**src/rtl/vend_credit_ctrl_if.sv**
```systemverilog
// Signal bundle between the credit controller, the credit register and the
// coin / dispense / payout blocks. master = controller side.
interface vend_credit_ctrl_if #(
    parameter int WIDTH = 5
);
    logic             coin_valid;
    logic [1:0]       coin_val;
    logic             coin_ready;
    logic             coin_reject;
    logic             vend_req;
    logic             cancel;
    logic             vend_out;
    logic             vend_deny;
    logic             change_valid;
    logic [WIDTH-1:0] change_amt;
    logic             change_ack;
    logic             reg_load;
    logic             reg_clear;
    logic [WIDTH-1:0] reg_d;
    logic [WIDTH-1:0] reg_q;

    modport master (
        input  coin_valid, coin_val, vend_req, cancel, change_ack, reg_q,
        output coin_ready, coin_reject, vend_out, vend_deny,
               change_valid, change_amt, reg_load, reg_clear, reg_d
    );

    modport slave (
        output coin_valid, coin_val, vend_req, cancel, change_ack, reg_q,
        input  coin_ready, coin_reject, vend_out, vend_deny,
               change_valid, change_amt, reg_load, reg_clear, reg_d
    );
endinterface

```
**src/rtl/vend_credit_ctrl.sv**
```systemverilog
// Vending credit controller: sequences the external credit register for coins,
// vends and refunds. Optional idle auto-refund enabled by CREDIT_TIMEOUT_EN.
module vend_credit_ctrl #(
    parameter int WIDTH          = 5,
    parameter int PRICE          = 15,
    parameter int TIMEOUT_CYCLES = 1000
) (
    input  logic                clk,
    input  logic                rst_n,
    vend_credit_ctrl_if.master  bus
);

    typedef enum logic [2:0] {INIT, IDLE, SETTLE, VEND, CHANGE} state_t;

    state_t           state_q, state_d;
    logic             vend_out_q, vend_out_d;
    logic             vend_deny_q, vend_deny_d;
    logic             change_valid_q, change_valid_d;
    logic [WIDTH-1:0] change_amt_q, change_amt_d;
    logic             reg_load, reg_clear, coin_ready, coin_reject;
    logic [WIDTH-1:0] reg_d;
    logic [WIDTH:0]   coin_sum;
    logic             timeout_hit;

    function automatic logic [WIDTH:0] coin_value(input logic [1:0] code);
        case (code)
            2'b00:   return (WIDTH+1)'(1);
            2'b01:   return (WIDTH+1)'(2);
            2'b10:   return (WIDTH+1)'(5);
            default: return (WIDTH+1)'(10);
        endcase
    endfunction

`ifdef CREDIT_TIMEOUT_EN
    localparam int TW = $clog2(TIMEOUT_CYCLES + 1);

    logic [TW-1:0] idle_cnt_q, idle_cnt_d;

    // Counts only quiet IDLE cycles holding credit; anything else restarts it.
    always_comb begin
        idle_cnt_d  = '0;
        timeout_hit = 1'b0;
        if (state_q == IDLE && !bus.cancel && !bus.vend_req && !bus.coin_valid &&
            bus.reg_q != '0) begin
            if (idle_cnt_q == TW'(TIMEOUT_CYCLES - 1))
                timeout_hit = 1'b1;
            else
                idle_cnt_d = idle_cnt_q + 1'b1;
        end
    end

    always_ff @(posedge clk or negedge rst_n) begin
        if (!rst_n)
            idle_cnt_q <= '0;
        else
            idle_cnt_q <= idle_cnt_d;
    end
`else
    localparam int unused_timeout = TIMEOUT_CYCLES;

    assign timeout_hit = 1'b0;
`endif

    always_comb begin
        // NOTE: every output of this block gets a default first so no path leaves a latch.
        state_d        = state_q;
        vend_out_d     = 1'b0;
        vend_deny_d    = 1'b0;
        change_valid_d = change_valid_q;
        change_amt_d   = change_amt_q;
        reg_load       = 1'b0;
        reg_clear      = 1'b0;
        reg_d          = '0;
        coin_ready     = 1'b0;
        coin_reject    = 1'b0;
        coin_sum       = {1'b0, bus.reg_q} + coin_value(bus.coin_val);

        case (state_q)
            INIT: begin
                // Gated so reg_clear stays low while reset is held.
                reg_clear = rst_n;
                state_d   = IDLE;
            end
            IDLE: begin
                coin_ready = !bus.cancel && !bus.vend_req;
                if (bus.cancel || timeout_hit) begin
                    if (bus.reg_q != '0) begin
                        change_amt_d   = bus.reg_q;
                        change_valid_d = 1'b1;
                        state_d        = CHANGE;
                    end
                end else if (bus.vend_req) begin
                    if (bus.reg_q >= WIDTH'(PRICE)) begin
                        change_amt_d = bus.reg_q - WIDTH'(PRICE);
                        vend_out_d   = 1'b1;
                        state_d      = VEND;
                    end else begin
                        vend_deny_d = 1'b1;
                    end
                end else if (bus.coin_valid) begin
                    if (!coin_sum[WIDTH]) begin
                        reg_load = 1'b1;
                        reg_d    = coin_sum[WIDTH-1:0];
                        state_d  = SETTLE;
                    end else begin
                        coin_reject = 1'b1;
                    end
                end
            end
            SETTLE: state_d = IDLE;
            VEND: begin
                if (change_amt_q != '0) begin
                    reg_load       = 1'b1;
                    reg_d          = change_amt_q;
                    change_valid_d = 1'b1;
                    state_d        = CHANGE;
                end else begin
                    reg_clear = 1'b1;
                    state_d   = IDLE;
                end
            end
            CHANGE: begin
                if (bus.change_ack) begin
                    reg_clear      = 1'b1;
                    change_valid_d = 1'b0;
                    change_amt_d   = '0;
                    state_d        = IDLE;
                end
            end
            default: state_d = INIT;
        endcase
    end

    // NOTE: state and registered outputs update with non-blocking assignments only.
    always_ff @(posedge clk or negedge rst_n) begin
        if (!rst_n) begin
            state_q        <= INIT;
            vend_out_q     <= 1'b0;
            vend_deny_q    <= 1'b0;
            change_valid_q <= 1'b0;
            change_amt_q   <= '0;
        end else begin
            state_q        <= state_d;
            vend_out_q     <= vend_out_d;
            vend_deny_q    <= vend_deny_d;
            change_valid_q <= change_valid_d;
            change_amt_q   <= change_amt_d;
        end
    end

    assign bus.coin_ready   = coin_ready;
    assign bus.coin_reject  = coin_reject;
    assign bus.reg_load     = reg_load;
    assign bus.reg_clear    = reg_clear;
    assign bus.reg_d        = reg_d;
    assign bus.vend_out     = vend_out_q;
    assign bus.vend_deny    = vend_deny_q;
    assign bus.change_valid = change_valid_q;
    assign bus.change_amt   = change_amt_q;

endmodule

```
**src/flat_wrapper.sv**
```systemverilog
// flat-port wrapper written by rule: the top's interface ports become plain ports
module vend_credit_ctrl_flat 
#(
    parameter int WIDTH          = 5,
    parameter int PRICE          = 15,
    parameter int TIMEOUT_CYCLES = 1000
)
  (clk, rst_n, bus_coin_valid, bus_coin_val, bus_vend_req, bus_cancel, bus_change_ack, bus_reg_q, bus_coin_ready, bus_coin_reject, bus_vend_out, bus_vend_deny, bus_change_valid, bus_change_amt, bus_reg_load, bus_reg_clear, bus_reg_d);
  vend_credit_ctrl_if #(.WIDTH(WIDTH)) bus_i ();
  input  logic clk;
  input  logic rst_n;
  input wire logic [$bits(bus_i.coin_valid)-1:0] bus_coin_valid;
  input wire logic [$bits(bus_i.coin_val)-1:0] bus_coin_val;
  input wire logic [$bits(bus_i.vend_req)-1:0] bus_vend_req;
  input wire logic [$bits(bus_i.cancel)-1:0] bus_cancel;
  input wire logic [$bits(bus_i.change_ack)-1:0] bus_change_ack;
  input wire logic [$bits(bus_i.reg_q)-1:0] bus_reg_q;
  output wire logic [$bits(bus_i.coin_ready)-1:0] bus_coin_ready;
  output wire logic [$bits(bus_i.coin_reject)-1:0] bus_coin_reject;
  output wire logic [$bits(bus_i.vend_out)-1:0] bus_vend_out;
  output wire logic [$bits(bus_i.vend_deny)-1:0] bus_vend_deny;
  output wire logic [$bits(bus_i.change_valid)-1:0] bus_change_valid;
  output wire logic [$bits(bus_i.change_amt)-1:0] bus_change_amt;
  output wire logic [$bits(bus_i.reg_load)-1:0] bus_reg_load;
  output wire logic [$bits(bus_i.reg_clear)-1:0] bus_reg_clear;
  output wire logic [$bits(bus_i.reg_d)-1:0] bus_reg_d;
  assign bus_i.coin_valid = bus_coin_valid;
  assign bus_i.coin_val = bus_coin_val;
  assign bus_i.vend_req = bus_vend_req;
  assign bus_i.cancel = bus_cancel;
  assign bus_i.change_ack = bus_change_ack;
  assign bus_i.reg_q = bus_reg_q;
  assign bus_coin_ready = bus_i.coin_ready;
  assign bus_coin_reject = bus_i.coin_reject;
  assign bus_vend_out = bus_i.vend_out;
  assign bus_vend_deny = bus_i.vend_deny;
  assign bus_change_valid = bus_i.change_valid;
  assign bus_change_amt = bus_i.change_amt;
  assign bus_reg_load = bus_i.reg_load;
  assign bus_reg_clear = bus_i.reg_clear;
  assign bus_reg_d = bus_i.reg_d;
  vend_credit_ctrl #(.WIDTH(WIDTH), .PRICE(PRICE), .TIMEOUT_CYCLES(TIMEOUT_CYCLES)) u_core (.clk(clk), .rst_n(rst_n), .bus(bus_i));
endmodule
```
**config.mk**
```make
export PLATFORM = asap7
export DESIGN_NAME = vend_credit_ctrl_flat
export DESIGN_NICKNAME = d
export VERILOG_FILES = /design/src/rtl/vend_credit_ctrl_if.sv /design/src/rtl/vend_credit_ctrl.sv /design/src/flat_wrapper.sv
export SDC_FILE = /design/constraint.sdc
export NUM_CORES = 1
export LEC_CHECK = 0
export ABC_AREA = 1
export BUFFER_PORTS_ARGS = -buffer_cell BUFx2_ASAP7_75t_R
export CAP_MARGIN = 0
export CORE_MARGIN = 0.5
export CORE_UTILIZATION = 40
export CORNER = BC
export CTS_CLUSTER_SIZE = 10
export DETAILED_ROUTE_END_ITERATION = 7
export PLACE_DENSITY = 0.72
export SYNTH_ARGS = -nofsm -noshare
export SYNTH_HDL_FRONTEND = slang
export SYNTH_SLANG_ARGS = --single-unit
export TNS_END_PERCENT = 30
```
**constraint.sdc**
```tcl
# times in ps, capacitances in fF
create_clock -name clk -period 250 [get_ports clk]
set_input_delay 25 -clock clk [delete_from_list [all_inputs] [get_ports clk]]
set_output_delay 25 -clock clk [all_outputs]
set_load 0.5 [all_outputs]
```
==> summary.md, run 1 <==
| Metric | Value |
|---|---|
| Outcome | finished clean |
| DPL Wire Length | 257 um |
| Final ANT Viol Nets | 0 |
| M2 wire length | 127 um |
| Slew Viols, Final | 0 |
| Worst hold path type | in -> async |
| Count of nets after finishing | 206 |
| Drt wl/cell | 1.23 um |
| Clock transition at path regs | 16 ps |
| Sequential share of the synthesized area | 0.242 |
| Gr usage total | 0.0702 |
| Clock sink count | 11 |
| Pwr Density | 22900 nW/um^2 |
| Final Power | 0.000489 W |
| Placed cell area | 20.6 sq um |
| Post-Syn Instances | 149 |
| Die area | 57.1 sq um |
| Worst setup EP type | primary output |
| WL final | a little under 300 um |
| Design area | 21.3 sq um |
| Synth unique cells | 29 |
| Worst-Margin Slew | 43.3 ps |
| Num ports | 30 |
| M4 WL | 16 um |
| IO buf count | 29 |
| Gr ovfl total | 0 |
| Maximum clock insertion buffer count | 2 |
| Top FF cell, synth | DFFASRHQNx1 |
| Max_slew headroom | 0.865 |
| Clock latency on the worst-skew pair | 29 ps |
| Period utilisation layout | 0.959 |
| CP cell instances | NOR2x2, NAND2x2, NOR2x2, NAND2x2, INVx4, NAND2x1, AO21x2, OAI22x1, BUFx2 |
| Final Util | 0.508 |
| Synth Cell Area | 17.2 sq um |
| Crit-path max FO | 6 |
| Finish-stage setup viols | 0 |
| Initial Utilization | 0.410 |
| Worst Path Buf+Inv | 2 |
| CTS buffer count | 3 |
| Area contributors post-synth | DFFASRHQNx1 24%, NOR2x1 9.7%, OAI21x1 7.5%, INVx1 7.1%, NAND2x1 7.1% |
| Lkg Pwr | 11.7 nW |
| Drt pass-1 iters | 3 |
| Fin crit period | 240 ps |
| Worst vdd ir | 0.00344 V |
| Crit start category | flip-flop |
| Pin count of the biggest net entering global routing | 13 |
| Vias per cell | 5.32 |
| Fill cell count | 263 |
| Setup CP Type | reg -> out |
| Fraction of layout cells with a size suffix above 1 | 0.391 |
| Slowest CP cell | DFFASRHQNx1 |
| Delay-heaviest family, CP | simple AND/OR/NAND/NOR gates |
| CTS tree | done |
| Die Ht | 7.56 um |
| Upper clock frequency limit | 4170 MHz |
| Global-route wire length before repair | 506 um |
| CP Data Required Time | 225 ps |
| Final instance count without filler cells | 240 |
| Die W | roughly 7.6 um |
| Synth async-reset ratio | 1.00 |
| Top cell type's share of synthesized area | 0.242 |
| Number of global-route vias before repair | 1180 |
| Total number of vias | ~1300 |
| Synthesis-stage register bit count | 11 |
| Std-Cell Rows | 24 |
| Resized cells post-CTS | 0 |
| Max incr delay on CP | 56 ps |
| P&R area growth vs syn | 23.9% |
| # DRC | 0 |
| Initial drt markers | 7 |
| H-tree Lvls | 1 |
| Critical path data arrival time | between 200 and 250 ps |
| RSZ-0062 raised after global routing | no |
| Syn Area/Cell | 0.115 sq um |
| CTS Root Cell | BUFx2 |
| GP Congestion | 0.478 |
| # diodes | 0 |
| TNS Setup | 0 ps |
| MaxCap Viol Count | 0 |
| YS warnings | 1 |
| Core area | between 40 and 50 sq um |
| Final clock skew | between 1.5 and 2 ps |
| Post-synth top area cell | DFFASRHQNx1 |
| Final hold vios | 0 |
| Inst Count DP | approximately 230 |
| DR WL M3 | 141 um |
## routing by layer
layer	up-vias	part of all wire	global-route usage
M3	48	0.48	0.130
M6	0	0	0
M2	672	0.43	0.168
M7	-	0	0
M5	0	0.034	0.0269
M4	16	0.054	0.0176
M1	540	-	-
## cell families (layout without fill, tap and decap cells)
kind of cell	Yosys count	in the layout	share of synthesized area
DFF	11	11	0.242
AOI/OAI and AO/OA	35	35	0.231
other	1	11	0.00254
buffers and inverters	38	71	0.123
xor gates and xnor gates	5	5	0.0466
and+or+nand+nor	59	59	0.354
## final timing paths
kind                            slack, ps  depth (start not counted)                    start                  endpoint
worst max-delay path                   10                          9        u_core.state_q[0]              bus_reg_d[1]
worst min-delay path                    6                          2                    rst_n         u_core.state_q[1]
worst max register to register         44                          8        u_core.state_q[0]  u_core.bus.change_amt[3]
worst min register to register         40                          1  u_core.bus.change_valid   u_core.bus.change_valid
max in group asynchronous             232                          2                    rst_n  u_core.bus.change_amt[0]
min in group clk                       19                          3             bus_vend_req      u_core.bus.vend_deny
## layout make-up
class / instances / area, sq um / area share
timing repair buffer: 34 / 2.54 / 0.119
tap: 48 / 1.40 / 0.0657
multi-input combinational: 99 / 10.9 / 0.510
clock buffer: 4 / 0.292 / 0.0137
inverter: 33 / 1.56 / 0.0732
tie: 11 / 0.481 / 0.0226
sequential: 11 / 4.17 / 0.196
## stage by stage
step                hold WS [ps]  setup slack, ps
global route                7.39             2.16
floorplan                   8.10             54.2
global placement            29.2             33.0
finish                      5.87             10.3
CTS                         6.42             1.73
detailed placement          29.1             30.8
## synth_stat cells, drive strengths merged, types with 4 or more instances
library cell  number
INV               33
NOR2              23
NAND2             18
DFFASRHQN         11
OAI21             11
OA21               7
AND2               6
AO21               6
BUF                5
AND3               4
AOI21              4
NAND3              4
OAI22              4
XOR2               4
## registers in the layout, indices dropped and copies added, names as in the netlist
name	count
u_core.bus.change_amt	5
u_core.bus.change_valid	1
u_core.bus.vend_deny	1
u_core.bus.vend_out	1
u_core.state_q	3
## layout by cell type, fill, tap and decap left out
cell type	instances
TIEHIx1	11
AO221x1	1
NOR2x1	19
INVx2	3
BUFx3	4
OA21x2	7
NAND3x1	4
AO21x1	4
AO21x2	2
NAND2x2	4
XOR2x2	4
AOI21x1	4
NAND2x1	14
OR5x1	1
OR3x1	2
OA211x2	2
BUFx2	34
AND4x2	1
NOR2x2	4
AND3x1	3
INVx4	1
DFFASRHQNx1	11
OAI22x1	4
OAI21x1	11
AND3x4	1
AND2x2	6
INVx1	28
XNOR2x2	1
INVx3	1
## what timing repair did
item / CTS / global route
endpoints found under the setup margin: 4 / 5
endpoints found under the hold margin: 11 / 0
hold buffers: 1 / 0
pin swaps: 0 / 0
setup buffers: 1 / 3
## worst reg2reg max path, stage by stage (launching register included)
cell,delay (ps)
DFFASRHQNx1,57
BUFx3,21
AND3x4,22
INVx1,17
OAI21x1,10
NAND2x1,15
NOR2x2,21
NAND2x1,13
OA21x2,17
## power by group
| part | switching, W | internal [W] | leakage, nW | total (W) |
|---|---|---|---|---|
| logic | 0.000164 | 0.000151 | 10.3 | 0.000316 |
| registers | 0.0000266 | 0.000103 | 1.27 | 0.000130 |
| clock network | 0.0000223 | 0.0000212 | 0.174 | 0.0000436 |
| total | 0.000213 | 0.000276 | 11.7 | 0.000489 |
Note: power is estimated with default switching activity, not from simulation.
==> inputs of run 2 (changes only) <==
Settings changed: BUFFER_PORTS_ARGS -buffer_cell BUFx2_ASAP7_75t_R to default, DONT_BUFFER_PORTS from default to 1, PLACE_DENSITY 0.72 to 0.66.
==> run 2 against run 1 <==
  * Non-clock buffer count decreased by 32
  * Final cell count decreased by 13%
  * Utilization decreased by 5.7 points
  * Fmax increased by 0.41%
  * Register-to-register slack improved by 6 ps
  * Sequential share of layout area increased by 2.5 points
  * Routed wire length decreased by 3.7%
  * Global-route usage decreased by 0.32 points
  * Sequential cell count unchanged
  * Sequential power about the same
==> summary.md, run 2 (synthesized netlist as in run 1, its figures left out) <==
| Metric | Value |
|---|---|
| Outcome | finished clean |
| Die Ht | 7.56 um (unchanged) |
| Upper clock frequency limit | 4190 MHz (+0.41%) |
| Count of nets after finishing | 174 (-16%) |
| Final hold vios | 0 (unchanged) |
| Commonest non-fill, non-tap cells in the layout | 28 x INVx1, 19 x NOR2x1, 14 x NAND2x1 |
| Crit Reg-Reg Startpoint | u_core.state_q[2] |
| DPL Wire Length | 253 um (-1.5%) |
| Pin count of the biggest net entering global routing | 12 (-1) |
| Num ports | 30 (unchanged) |
| Max reg flops | 5 (unchanged) |
| Total number of vias | 1151 (-9.8%) |
| Drt pass-1 iters | 2 (-1) |
| Clock sink count | 11 (unchanged) |
| Commonest non-fill, non-tap cell in the layout | INVx1 |
| Fin crit period | 239 ps (-0.973 ps) |
| NetSw | 0.000195 W (-8.7%) |
| Pwr Density | 22900 nW/um^2 (-0.23%) |
| GP Congestion | 0.485 (+1.3%) |
| Finish-stage setup viols | 0 (unchanged) |
| Max incr delay on CP | 55 ps (about the same) |
| Internal power | 0.000238 W (-14%) |
| Slowest CP cell | DFFASRHQNx1 |
| Worst-Margin Slew | 44.1 ps (+0.765 ps) |
| WL final | 284 um (-3.7%) |
| Resized cells post-CTS | 0 (unchanged) |
| Worst hold path type | in -> reg |
| Worst Hold Depth | 2 |
| Vias per cell | 5.53 (+4.1%) |
| Design area | 18.9 sq um (-11%) |
| Worst setup path start | u_core.state_q[2] |
| Placed cell area | 18.5 sq um (-10%) |
| Initial Utilization | 0.410 (unchanged) |
| Critical path data arrival time | 214 ps (about the same) |
| Part of the power in registers | 0.304 (+0.039) |
| RSZ-0062 raised after global routing | no |
| Std-Cell Rows | 24 (unchanged) |
| Gr ovfl total | 0 (unchanged) |
| Drt wl/cell | 1.37 um (+11%) |
| Die W | 7.56 um (unchanged) |
| Lkg Pwr | 9.94 nW (-15%) |
| Period utilisation layout | 0.955 (-0.00389) |
| MaxCap Viol Count | 0 (unchanged) |
| Worst reg-to-reg path cell count | 9 (+1) |
| Worst setup EP type | primary output |
| Fraction of layout cells with a size suffix above 1 | 0.269 (-0.122) |
| Clock power frac | 0.099 (+0.010) |
| Worst Slack Setup Final | 11.2 ps (+0.973 ps) |
| # diodes | 0 (unchanged) |
| Final clock skew | 1.76 ps (-0.125 ps) |
| IO buf count | 0 (-100%) |
| H-tree Lvls | 1 (unchanged) |
| Gate power share | 0.597 (-0.049) |
| Crit start category | flip-flop |
| Initial drt markers | 5 (-2) |
| Fill cell count | 232 (-12%) |
| Hold-critical path endpoint | u_core.bus.vend_deny |
| TNS Setup | 0 ps (unchanged) |
| Final ANT Viol Nets | 0 (unchanged) |
| Clock transition at path regs | 16 ps (about the same) |
| Hold_buf cts | 2 (+1) |
| Number of global-route vias before repair | 1117 (-5.3%) |
| # DRC | 0 (unchanged) |
| Gr usage total | 0.0670 (-0.00321) |
| Slew Viols, Final | 0 (unchanged) |
| Crit-path max FO | 7 (+1) |
| Maximum clock insertion buffer count | 2 (unchanged) |
| P&R area growth vs syn | 10.0% |
| Setup CP Type | reg -> out |
| CP cell instances | INVx3, NOR2x2, NAND2x2, NOR2x2, NAND2x2, INVx4, NAND2x1, AO21x2, OAI22x1 |
| CTS buffer count | 3 (unchanged) |
| CTS tree | done |
| Worst vdd ir | 0.00387 V (+13%) |
| Core area | 42.0 sq um (unchanged) |
| Switch share | 0.450 (+0.0134) |
| Post-CTS setup buffer count | 0 (-1) |
| CP Data Required Time | 225 ps (about the same) |
| Die area | 57.1 sq um (unchanged) |
| Worst reg2reg path endpoint | u_core.bus.change_amt[3] |
| Global-route wire length before repair | 491 um (-3.0%) |
| CTS Root Cell | BUFx2 |
| HP Start | bus_vend_req |
| Max_slew headroom | 0.862 (-0.00239) |
| Reg2reg setup slack | 50 ps (+6 ps) |
| Clock latency on the worst-skew pair | 29 ps (about the same) |
| Setup WS pre-CTS | 45.5 ps (+14.7 ps) |
[run 2: cell count changes in the layout (fill, tap and decap cells not counted), sizes merged]
| cell | before | now |
|---|---|---|
| BUF | 38 | 6 |
[run 2: worst max path at each step]
| stage | to | slack, ps |
|---|---|---|
| 2_1_floorplan | bus_reg_d[0] | 54 |
| 3_3_place_gp | bus_reg_d[4] | 48 |
| 3_5_place_dp | bus_reg_d[4] | 46 |
| 4_1_cts | bus_reg_d[4] | 11 |
| 5_1_grt | bus_reg_d[1] | 2 |
| 6_report | bus_reg_d[0] | 11 |
[run 2: final cells by class]
class | count | area [sq um] | share of cell area
Clock buffer | 4 | 0.292 | 0.0154
Sequential cell | 11 | 4.17 | 0.220
Tie cell | 11 | 0.481 | 0.0254
Inverter | 33 | 1.56 | 0.0824
Timing Repair Buffer | 2 | 0.146 | 0.00770
Tap cell | 48 | 1.40 | 0.0740
Multi-Input combinational cell | 99 | 10.9 | 0.575
[run 2: worst max-delay path: cells and delay by family (launching register included)]
| kind | cells | cell delay [ps] |
|---|---|---|
| simple gates | 5 | 67 |
| buf+inv | 2 | 21 |
| flops | 1 | 55 |
| compound gates | 2 | 36 |
[run 2: power by group through the flow]
stage	clock (W)	sequential (W)	combinational (W)
floorplan	0	0.000130	0.000246
global placement	0	0.000133	0.000255
detailed placement	0	0.000134	0.000258
CTS	0.0000436	0.000132	0.000260
global route	0.0000456	0.000133	0.000272
finish	0.0000430	0.000132	0.000259
[run 2: metrics by stage]
step                utilization  std cells  hold slack [ps]  power, W
detailed placement        0.440        202             8.23  0.000391
global route              0.451        208             1.17  0.000451
global placement          0.440        202             8.26  0.000389
floorplan                     -        159             8.10  0.000376
CTS                       0.451        208            0.982  0.000435
finish                    0.451        208             1.11  0.000433
[run 2: metal layers]
metal	part of all wire	GRT usage	up-vias	wire [um]
M7	0	0	-	0
M3	0.48	0.133	59	136
M1	-	-	476	-
M2	0.39	0.142	600	110
M6	0	0	0	0
M4	0.099	0.0293	16	28
M5	0.035	0.0216	0	10
==> inputs of run 3 (changes only) <==
Settings changed: ABC_AREA 1 to 0.
==> run 3 against run 2 <==
  * Final cell count fell by 13%
  * Highest routed layer unchanged
  * Combinational power is 22% lower
  * Synthesized cell count is 15% lower
  * Critical path type unchanged
  * Count of clock-buffer cells in the layout did not move
  * Largest power group unchanged
  * Clock power up 1%
  * Sequential power is essentially flat
==> summary.md, run 3 <==
| Metric | Value |
|---|---|
| Outcome | finished clean |
| Die W | 7.27 um (-3.8%) |
| Gr usage total | 0.0760 (+0.00907) |
| # DRC | 0 (unchanged) |
| Worst Slack Setup Final | 16.0 ps (+4.73 ps) |
| Synth unique cells | 35 (+21%) |
| Commonest non-fill, non-tap cell in the layout | INVx1 |
| P&R area growth vs syn | 8.17% |
| Clock latency on the worst-skew pair | 30 ps (about the same) |
| Internal power | 0.000220 W (-7.6%) |
| Worst setup path start | u_core.state_q[0] |
| HP Start | bus_reg_q[4] |
| CP cell instances | INVx2, AND4x1, NAND2x1, AO21x1, OAI22x1 |
| Crit-path max FO | 8 (+1) |
| Hold-critical path endpoint | u_core.bus.vend_out |
| Worst-Margin Slew | 59.4 ps (+15.3 ps) |
| Max_slew headroom | 0.814 (-0.0478) |
| Crit start category | flip-flop |
| Pwr Density | 22400 nW/um^2 (-2.0%) |
| Total number of vias | 1187 (+3.1%) |
| Worst setup EP type | primary output |
| CTS Root Cell | BUFx2 |
| Worst hold path type | in -> reg |
| Sequential share of the synthesized area | 0.265 (+0.0229) |
| Num ports | 30 (unchanged) |
| Delay-heaviest family, CP | flip-flops |
| Setup WS pre-CTS | 51.2 ps (+5.62 ps) |
| WL final | 302 um (+6.3%) |
| Pin count of the biggest net entering global routing | 15 (+3) |
| Max incr delay on CP | 59 ps (+4 ps) |
| Worst vdd ir | 0.00473 V (+22%) |
| Setup CP Type | reg -> out |
| Most frequent cell after synthesis | INVx1 |
| Die area | 52.8 sq um (-7.5%) |
| Global-route wire length before repair | 494 um (+0.61%) |
| Slowest CP cell | DFFASRHQNx1 |
| Clock transition at path regs | 15 ps (about the same) |
| CTS buffer count | 3 (unchanged) |
| Gr ovfl total | 0 (unchanged) |
| Hold_ws | 3.76 ps (+2.65 ps) |
| CP Data Required Time | 225 ps (about the same) |
| YS warnings | 1 (unchanged) |
| Gate power share | 0.532 (-0.065) |
| Upper clock frequency limit | 4270 MHz (+2.0%) |
| Final Util | 0.441 (-0.00986) |
| Post-Syn Instances | 127 (-15%) |
| Finish-stage setup viols | 0 (unchanged) |
| Max reg flops | 5 (unchanged) |
| Switch share | 0.423 (-0.0271) |
| Top FF cell, synth | DFFASRHQNx1 |
| Synth cell count leaders | 18 x INVx1, 12 x AO21x1, 11 x DFFASRHQNx1, 10 x AND4x1, 7 x AND3x1 |
| Syn Area/Cell | 0.124 sq um (+7.2%) |
| Part of the power in registers | 0.354 (+0.050) |
| Number of global-route vias before repair | 1062 (-4.9%) |
| Post-synth top area cell | DFFASRHQNx1 |
| Worst reg2reg path endpoint | u_core.bus.change_amt[2] |
| Worst Path Buf+Inv | 1 (-1) |
| Critical path data arrival time | 209 ps (-5 ps) |
| CTS tree | done |
| Die Ht | 7.27 um (-3.8%) |
| Slew Viols, Final | 0 (unchanged) |
| Synthesis-stage register bit count | 11 (unchanged) |
| Period utilisation layout | 0.936 (-0.0189) |
| IO buf count | 0 (unchanged) |
| TNS Setup | 0 ps (unchanged) |
| Worst Hold Depth | 1 (-1) |
| Fin crit period | 234 ps (-4.73 ps) |
| Top cell type's share of synthesized area | 0.265 (+0.0229) |
| Crit Reg-Reg Startpoint | u_core.state_q[2] |
| Final clock skew | 1.86 ps (+0.103 ps) |
| # diodes | 0 (unchanged) |
| GP Congestion | 0.510 (+5.3%) |
| Drt wl/cell | 1.68 um (+23%) |
| Final hold vios | 0 (unchanged) |
| NetSw | 0.000161 W (-17%) |
| Initial drt markers | 42 (+37) |
| Std-Cell Rows | 23 (-4.2%) |
| H-tree Lvls | 1 (unchanged) |
| RSZ-0062 raised after global routing | no |
| Lkg Pwr | 8.53 nW (-14%) |
| Vias per cell | 6.59 (+19%) |
| Count of nets after finishing | 148 (-15%) |
| Final ANT Viol Nets | 0 (unchanged) |
| Worst reg-to-reg path cell count | 5 (-4) |
| Core area | 38.6 sq um (-8.2%) |
| Resized cells post-CTS | 0 (unchanged) |
| Drt pass-1 iters | 3 (+1) |
| Fraction of layout cells with a size suffix above 1 | 0.254 (-0.0150) |
| Clock sink count | 11 (unchanged) |
| Commonest non-fill, non-tap cells in the layout | 18 x INVx1, 12 x AO21x1, 11 x DFFASRHQNx1, 11 x TIEHIx1, 10 x AND4x1 |
| Initial Utilization | 0.408 (-0.00216) |
| Synth async-reset ratio | 1.00 (unchanged) |
| Area contributors post-synth | DFFASRHQNx1 27%, AO21x1 6.7%, AND4x1 6.5%, INVx1 5.0%, OAI22x1 4.6% |
| Reg2reg setup slack | 48 ps (-2 ps) |
| Clock power frac | 0.114 (+0.015) |
| Synth Cell Area | 15.7 sq um (-8.6%) |
| MaxCap Viol Count | 0 (unchanged) |
| Maximum clock insertion buffer count | 2 (unchanged) |
| DPL Wire Length | 244 um (-3.9%) |
run 3: timing repair:
action / CTS / global route
endpoints found under the hold margin: 11 / 0
hold buffers: 2 / 0
setup buffers: 0 / 0
run 3: cell type report:
class / instances / area [sq um]
Inverter: 20 / 0.919
Fill cell: 216 / 21.6
Multi-Input combinational cell: 86 / 9.65
Tap cell: 46 / 1.34
Clock buffer: 4 / 0.292
Sequential cell: 11 / 4.17
Tie cell: 11 / 0.481
Timing Repair Buffer: 2 / 0.146
run 3: power by group through the flow:
stage          clock network [W]  logic, W  registers [W]
3_5_place_dp                   0  0.000200       0.000136
3_3_place_gp                   0  0.000199       0.000134
2_1_floorplan                  0  0.000211       0.000121
4_1_cts                0.0000433  0.000202       0.000134
6_report               0.0000436  0.000203       0.000135
5_1_grt                0.0000459  0.000211       0.000137
run 3: logic make-up (layout without fill, tap and decap cells):
| kind of cell | count (synthesis) | after routing | synth area share |
|---|---|---|---|
| compound gates | 35 | 35 | 0.267 |
| xor+xnor | 8 | 8 | 0.0816 |
| buf+inv | 29 | 26 | 0.118 |
| flops | 11 | 11 | 0.265 |
| other cells | 1 | 11 | 0.00278 |
| simple gates | 43 | 43 | 0.265 |
run 3: worst reg2reg max path, stage delays in order, from the launching register on:
cell and delay (ps):
DFFASRHQNx1 63, INVx1 26, OR4x1 37, AO21x2 27, NAND2x1 19, AO21x1 18
run 3: worst max path at each step:
| stage | end | slack (ps) | cells after the start |
|---|---|---|---|
| floorplan | bus_reg_d[0] | 64 | 7 |
| global placement | bus_reg_d[4] | 53 | 5 |
| detailed placement | bus_reg_d[4] | 51 | 5 |
| CTS | bus_reg_d[4] | 17 | 5 |
| global route | bus_reg_d[0] | 10 | 5 |
| finish | bus_reg_d[0] | 16 | 5 |
run 3: layer usage:
layer	wire length (um)	track usage
M7	0	0
M6	0	0
M5	17	0.0357
M4	26	0.0205
M3	137	0.142
M2	121	0.176
run 3: per-stage QoR:
stage                     area (sq um)  total power [W]  instances
final                             17.0         0.000381        180
after detailed placement          16.6         0.000336        174
after floorplan                   16.2         0.000332        137
after CTS                         17.0         0.000380        180
after global routing              17.0         0.000394        180
after global placement            16.6         0.000333        174
